--- config.mk ---
export PLATFORM = ihp-sg13g2
export DESIGN_NAME = lcd_inst_seq
export DESIGN_NICKNAME = d
export VERILOG_FILES = /design/src/rtl/lcd_inst_seq_pkg.sv /design/src/rtl/lcd_inst_seq_phase_cnt.sv /design/src/rtl/lcd_inst_seq.sv
export SDC_FILE = /design/constraint.sdc
export NUM_CORES = 1
export LEC_CHECK = 0
export BUFFER_PORTS_ARGS = -buffer_cell sg13g2_buf_2
export CORE_MARGIN = 20
export CORE_UTILIZATION = 31
export DETAILED_ROUTE_END_ITERATION = 8
export HOLD_SLACK_MARGIN = 0.15
export PLACE_DENSITY = 0.46
export SYNTH_ARGS = -nofsm -noshare
export SYNTH_HDL_FRONTEND = slang
export SYNTH_SLANG_ARGS = --single-unit
--- constraint.sdc ---
create_clock -name i_clk -period 1.5 [get_ports i_clk]
set_input_delay 0.15 -clock i_clk [delete_from_list [all_inputs] [get_ports i_clk]]
set_output_delay 0.15 -clock i_clk [all_outputs]
set_load 0.02 [all_outputs]
--- src/rtl/lcd_inst_seq_pkg.sv ---
// Shared definitions for the HD44780 instruction path: instruction ROM, sequencer
// state encoding and default bus timing constants.
package lcd_inst_seq_pkg;

  typedef logic [8:0] inst_t;  // {rs, data}

  typedef enum logic [2:0] {
    SEQ_IDLE   = 3'd0,
    SEQ_SETUP  = 3'd1,
    SEQ_STROBE = 3'd2,
    SEQ_HOLD   = 3'd3,
    SEQ_WAIT   = 3'd4,
    SEQ_NEXT   = 3'd5,
    SEQ_DONE   = 3'd6
  } seq_state_t;

  localparam int T_AS_DEF  = 2;
  localparam int T_PW_DEF  = 12;
  localparam int T_AH_DEF  = 2;
  localparam int ROM_DEPTH = 40;
  localparam int PH_W      = 8;

  // 0..7 init commands, 8..23 line 1 "DE0-Nano LCD Seq", 24 line-2 address,
  // 25..39 line 2 "HD44780 demo ok". Index-aligned with the delay table.
  localparam inst_t INST_ROM [0:ROM_DEPTH-1] = '{
    9'h038, 9'h038, 9'h038, 9'h038, 9'h00C, 9'h001, 9'h006, 9'h080,
    9'h144, 9'h145, 9'h130, 9'h12D, 9'h14E, 9'h161, 9'h16E, 9'h16F,
    9'h120, 9'h14C, 9'h143, 9'h144, 9'h120, 9'h153, 9'h165, 9'h171,
    9'h0C0,
    9'h148, 9'h144, 9'h134, 9'h134, 9'h137, 9'h138, 9'h130, 9'h120,
    9'h164, 9'h165, 9'h16D, 9'h16F, 9'h120, 9'h16F, 9'h16B
  };

endpackage

--- src/rtl/lcd_inst_seq_phase_cnt.sv ---
// Loadable down-counter shared by the SETUP, STROBE and HOLD phases; tc is high
// while the count sits at zero, i.e. in the last cycle of the current phase.
import lcd_inst_seq_pkg::*;

module lcd_phase_cnt (
  input  logic            i_clk,
  input  logic            i_rst,
  input  logic            i_load,
  input  logic [PH_W-1:0] i_load_val,
  output logic            o_tc
);

  logic [PH_W-1:0] cnt;

  always_ff @(posedge i_clk or posedge i_rst) begin
    if (i_rst) begin
      cnt <= '0;
    end else if (i_load) begin
      cnt <= i_load_val;
    end else if (cnt != '0) begin
      cnt <= cnt - 1'b1;
    end
  end

  assign o_tc = (cnt == '0);

endmodule

--- src/rtl/lcd_inst_seq.sv ---
// HD44780 instruction sequencer: walks INST_ROM, drives RS/RW/E/D with setup,
// strobe and hold timing, then hands off to delay_block. Option: LCD_SEQ_REPEAT_EN.
import lcd_inst_seq_pkg::*;

module lcd_inst_seq #(
  parameter int INST_NUM   = 24,
  parameter int T_AS       = T_AS_DEF,
  parameter int T_PW       = T_PW_DEF,
  parameter int T_AH       = T_AH_DEF,
  parameter int REPEAT_IDX = 8
) (
  input  logic       i_clk,
  input  logic       i_rst,
  input  logic       i_start,
  input  logic       i_delay_TO,
  output logic [5:0] o_inst_cnt,
  output logic       o_delay_enb,
  output logic       o_lcd_rs,
  output logic       o_lcd_rw,
  output logic       o_lcd_e,
  output logic [7:0] o_lcd_data,
  output logic       o_busy,
  output logic       o_done,
  output logic [2:0] o_dbg_state
);

  localparam logic [2:0] ST_IDLE   = 3'(SEQ_IDLE);
  localparam logic [2:0] ST_SETUP  = 3'(SEQ_SETUP);
  localparam logic [2:0] ST_STROBE = 3'(SEQ_STROBE);
  localparam logic [2:0] ST_HOLD   = 3'(SEQ_HOLD);
  localparam logic [2:0] ST_WAIT   = 3'(SEQ_WAIT);
  localparam logic [2:0] ST_NEXT   = 3'(SEQ_NEXT);
  localparam logic [2:0] ST_DONE   = 3'(SEQ_DONE);

  localparam logic [5:0]      IDX_LAST = 6'(INST_NUM - 1);
  localparam logic [PH_W-1:0] AS_LD    = PH_W'(T_AS - 1);
  localparam logic [PH_W-1:0] PW_LD    = PH_W'(T_PW - 1);
  localparam logic [PH_W-1:0] AH_LD    = PH_W'(T_AH - 1);

  if (INST_NUM < 1 || INST_NUM > ROM_DEPTH || REPEAT_IDX < 0 || REPEAT_IDX >= INST_NUM ||
      T_AS < 1 || T_PW < 1 || T_AH < 1 ||
      T_AS > (1 << PH_W) || T_PW > (1 << PH_W) || T_AH > (1 << PH_W)) begin : g_bad_params
    $error("lcd_inst_seq: parameter out of range");
  end

  logic [2:0]      state;
  logic            ph_load;
  logic [PH_W-1:0] ph_val;
  logic            ph_tc;
  logic            last_inst;
  logic            go_done;
  logic [5:0]      nxt_idx;

  assign last_inst = (o_inst_cnt == IDX_LAST);

`ifdef LCD_SEQ_REPEAT_EN
  // The init block runs once; the data-write block loops forever.
  assign go_done = 1'b0;
  assign nxt_idx = last_inst ? 6'(REPEAT_IDX) : o_inst_cnt + 6'd1;
`else
  assign go_done = last_inst;
  assign nxt_idx = o_inst_cnt + 6'd1;
`endif

  // The phase counter is reloaded on every entry into SETUP, STROBE or HOLD.
  always_comb begin
    ph_load = 1'b0;
    ph_val  = AS_LD;
    case (state)
      ST_IDLE, ST_DONE: ph_load = i_start;
      ST_SETUP: begin
        ph_load = ph_tc;
        ph_val  = PW_LD;
      end
      ST_STROBE: begin
        ph_load = ph_tc;
        ph_val  = AH_LD;
      end
      ST_NEXT: ph_load = !go_done;
      default: ph_load = 1'b0;
    endcase
  end

  lcd_phase_cnt u_phase_cnt (
    .i_clk      (i_clk),
    .i_rst      (i_rst),
    .i_load     (ph_load),
    .i_load_val (ph_val),
    .o_tc       (ph_tc)
  );

  always_ff @(posedge i_clk or posedge i_rst) begin
    if (i_rst) begin
      state       <= ST_IDLE;
      o_inst_cnt  <= 6'd0;
      o_delay_enb <= 1'b0;
      o_lcd_rs    <= 1'b0;
      o_lcd_e     <= 1'b0;
      o_lcd_data  <= 8'h00;
      o_busy      <= 1'b0;
      o_done      <= 1'b0;
    end else begin
      case (state)
        ST_IDLE, ST_DONE: begin
          if (i_start) begin
            state                  <= ST_SETUP;
            o_inst_cnt             <= 6'd0;
            {o_lcd_rs, o_lcd_data} <= INST_ROM[0];
            o_busy                 <= 1'b1;
            o_done                 <= 1'b0;
          end
        end
        ST_SETUP: begin
          if (ph_tc) begin
            state   <= ST_STROBE;
            o_lcd_e <= 1'b1;
          end
        end
        ST_STROBE: begin
          if (ph_tc) begin
            state   <= ST_HOLD;
            o_lcd_e <= 1'b0;
          end
        end
        ST_HOLD: begin
          if (ph_tc) begin
            state       <= ST_WAIT;
            o_delay_enb <= 1'b1;
          end
        end
        ST_WAIT: begin
          if (i_delay_TO) begin
            state       <= ST_NEXT;
            o_delay_enb <= 1'b0;
          end
        end
        ST_NEXT: begin
          if (go_done) begin
            state  <= ST_DONE;
            o_busy <= 1'b0;
            o_done <= 1'b1;
          end else begin
            state                  <= ST_SETUP;
            o_inst_cnt             <= nxt_idx;
            {o_lcd_rs, o_lcd_data} <= INST_ROM[nxt_idx];
          end
        end
        default: state <= ST_IDLE;
      endcase
    end
  end

  // Write-only interface: the busy flag is never read back from the panel.
  assign o_lcd_rw    = 1'b0;
  assign o_dbg_state = state;

endmodule
==> results by group <==
Status
  • Status: complete, no violations

Setup path
  • Path type of the worst setup path: register to register
  • Worst endpoint data arrival time: 1.47 ns
  • R2r startpoint: o_inst_cnt[4]$_DFFE_PP0P_
  • FF-to-FF End: o_lcd_data[3]$_DFFE_PP0P_
  • Worst r2r path cells: 6
  • Required arrival time at the worst endpoint: around 1.6 ns
  • Worst Setup End Kind: register
  • Minimum setup slack among reg-to-reg paths: between 0.1 and 0.15 ns
  • Crit-path max FO: 8
  • Capture point of the critical path: o_lcd_data[3]$_DFFE_PP0P_
  • Start point of the critical path: o_inst_cnt[4]$_DFFE_PP0P_
  • Sort of element at the start of the critical path: register

CTS
  • Deepest clock path buffer count: 2
  • Max H-tree Level: 3
  • Count of hold buffers inserted by post-cts repair: 0
  • Post-cts repair resize count: 0
  • CTS tree: done
  • CTS sink count: 30
  • CTS root buf: sg13g2_buf_4
  • Setup bufs post-CTS: 0
  • CTS buffer count: 9
  • Clock-pin slew of the registers on the worst-case setup and hold paths: around 0.04 ns
  • Worst-skew pair later-pin latency: around 0.22 ns

Timing
  • Number of max-fanout violations in the final report: 0
  • FMAX: around 730 MHz
  • Setup violation total in the final timing report: 0
  • Measured slew at the worst slew-check pin: between 0.2 and 0.3 ns
  • Final period util: 0.908
  • Worst slew slack as a fraction of its limit: 0.893
  • Setup TNS: 0 ns
  • Max Slew Vio Count: 0
  • Worst clock skew: approximately 0.0062 ns
  • Minimum period implied by the final worst setup slack: 1.36 ns
  • Least setup slack across all paths after layout: 0.139 ns
  • Fin. Hold Viols: 0
  • Unrepaired setup endpoints after global routing: false

Placement
  • Quantity of I/O buffers inserted on ports: 25
  • Post-placement worst setup slack: ~0.17 ns
  • Final RePlAce weighted congestion: between 0.4 and 0.5
  • HPWL after DPL: 5.86 mm

Die
  • Starting Density: 0.329
  • Floorplan die area: 21800 µm²
  • Row cnt: 27
  • Die height: between 100 and 150 µm
  • I/O pins: 27
  • Horizontal die dimension: between 100 and 150 µm
  • Tapcell count: 0
  • Floorplan core area: ~11000 µm²

Drt
  • 1st-pass router iterations: 4
  • Average wire length per cell after detail routing: roughly 24 µm
  • Via-per-instance ratio: 6.20
  • Routed wire length: around 7.5 mm
  • Number of DRC violations after detailed-routing iteration 0: 104
  • Antenna viol nets, final: 0
  • DRC violations left: 0
  • Detailed-route via count: around 1900

Global routing
  • GR Metal3 Demand/Resource: 0.0850
  • Overall Global Routing Usage: 0.0498
  • Metal4 demand-to-capacity share in global routing: 0
  • Congestion Overflow GR: 0
  • Number of global-route vias before repair: around 2000
  • Global routing's busiest layer: Metal2
  • Maximum number of pins on one net before global-route repair: 9
  • Metal2 Resource Use GR: 0.118
  • Initial antenna violation count: 0
  • Global-route wire length before repair: between 10 and 15 mm

Synth
  • Distinct cell type count after synthesis: 30
  • Number of warnings printed during yosys synthesis: 1
  • Primary flip-flop cell chosen by synthesis mapping: sg13g2_dfrbpq_1
  • Share of synthesized area occupied by flip-flops and latches: 0.410
  • Dominant cell by count in the synthesized netlist: sg13g2_o21ai_1
  • Syn Std Cell Area: ~3600 µm²
  • Most common library cells after synthesis: sg13g2_o21ai_1 (32), sg13g2_dfrbpq_1 (30), sg13g2_nor2_1 (28), sg13g2_a21oi_1 (20), sg13g2_nand2_1 (20)
  • Number of synthesized register bits: 30
  • Biggest area consumer among synthesized cells: sg13g2_dfrbpq_1
  • Most area-consuming cells after synthesis: sg13g2_dfrbpq_1 (41%), sg13g2_o21ai_1 (8.1%), sg13g2_nor2_1 (5.7%)
  • Avg Cell Area, Syn: about 14 µm²
  • Portion of synthesized cell area occupied by the leading cell type: 0.410
  • Number of instances in the synthesized netlist: 255
  • Syn nets: 259

Layout
  • Fraction of layout instances using a drive strength above 1: 0.127
  • Antenna diode count: 0
  • Number of nets in the layout: around 310
  • Area growth, synth to finish: 12.7%
  • Final core area utilization: 0.370

Pwr
  • Worst vdd rail ir drop: 0.00629 V
  • Power per cell area: between 700 and 800 nW/µm²
  • Leakage component of the power: around 440 nW

Flow run
  • Max-cap check violation count: 0

Worst hold path
  • Path class of the lowest-slack min-delay path: input pin to register
[through the flow]
| stage | total power [mW] | hold slack [ns] | area [µm²] | std cells |
|---|---|---|---|---|
| 3_5_place_dp | 2.75 | 0.284 | 3900 | 296 |
| 2_1_floorplan | 2.40 | 0.263 | 3590 | 255 |
| 6_report | 3.16 | 0.191 | 4040 | 307 |
| 5_1_grt | 3.37 | 0.188 | 4040 | 307 |
| 4_1_cts | 3.19 | 0.175 | 4040 | 307 |
| 3_3_place_gp | 2.77 | 0.279 | 3900 | 296 |
[worst max-delay path, cell delays in order, from the launching register on]
cell and delay, ns:
sg13g2_dfrbpq_1 0.24, sg13g2_buf_1 0.19, sg13g2_nand2_1 0.13, sg13g2_nor2_1 0.16, sg13g2_mux2_1 0.26, sg13g2_a221oi_1 0.16
sg13g2_a21o_1 0.10
[cell usage in the layout (no fill, tap or decap), types with 9 or more instances in the layout]
cell / n
sg13g2_a22oi_1: 9
sg13g2_buf_2: 26
sg13g2_dfrbpq_1: 30
sg13g2_inv_1: 16
sg13g2_nor3_1: 10
sg13g2_buf_1: 33
sg13g2_a21oi_1: 20
sg13g2_nand2_1: 20
sg13g2_nand3_1: 10
sg13g2_o21ai_1: 32
sg13g2_buf_4: 10
sg13g2_nor2_1: 28
[kinds of logic (layout without fill, tap and decap cells)]
group,count (synthesis),count (layout),share of synthesized area
compound gates,75,75,0.212
xor+xnor,8,8,0.0324
buf+inv,33,85,0.0703
flops,30,30,0.410
mux,6,6,0.0303
other cells,1,1,0.00202
simple gates,102,102,0.244
[registers in the layout, indices dropped and copies added (netlist names)]
signal / cells
o_lcd_data: 8
u_phase_cnt.cnt: 8
o_inst_cnt: 6
o_dbg_state: 3
o_busy: 1
o_delay_enb: 1
o_done: 1
o_lcd_e: 1
o_lcd_rs: 1
[worst min path at each step]
| stage | startpoint | end | slack [ns] | cells past startpoint |
|---|---|---|---|---|
| 2_1_floorplan | u_phase_cnt.cnt[7]$_DFFE_PP0P_ | u_phase_cnt.cnt[7]$_DFFE_PP0P_ | 0.26 | 2 |
| 3_3_place_gp | u_phase_cnt.cnt[7]$_DFFE_PP0P_ | u_phase_cnt.cnt[7]$_DFFE_PP0P_ | 0.28 | 2 |
| 3_5_place_dp | u_phase_cnt.cnt[7]$_DFFE_PP0P_ | u_phase_cnt.cnt[7]$_DFFE_PP0P_ | 0.28 | 2 |
| 4_1_cts | i_delay_TO | o_delay_enb$_DFFE_PP0P_ | 0.17 | 4 |
| 5_1_grt | i_delay_TO | o_delay_enb$_DFFE_PP0P_ | 0.19 | 4 |
| 6_report | i_delay_TO | o_delay_enb$_DFFE_PP0P_ | 0.19 | 4 |
[metal layers]
layer,wire [µm],vias up
Metal1,-,1008
Metal4,55,0
Metal3,3580,18
Metal2,3870,877
Metal5,0,-
[report_power, final]
part / internal, mW / switching [mW]
clock network: 0.223 / 0.203
registers: 1.41 / 0.129
logic: 0.473 / 0.726
[cell type report]
cell class | instances | area (µm²)
clock inverter | 2 | 10.9
multi-input combinational | 191 | 1860
fill | 739 | 6880
timing repair buffer | 60 | 490
clock buffer | 9 | 131
sequential | 30 | 1470
inverter | 14 | 76.2
tie | 1 | 7.26
Power figures use the tool's default switching activity.
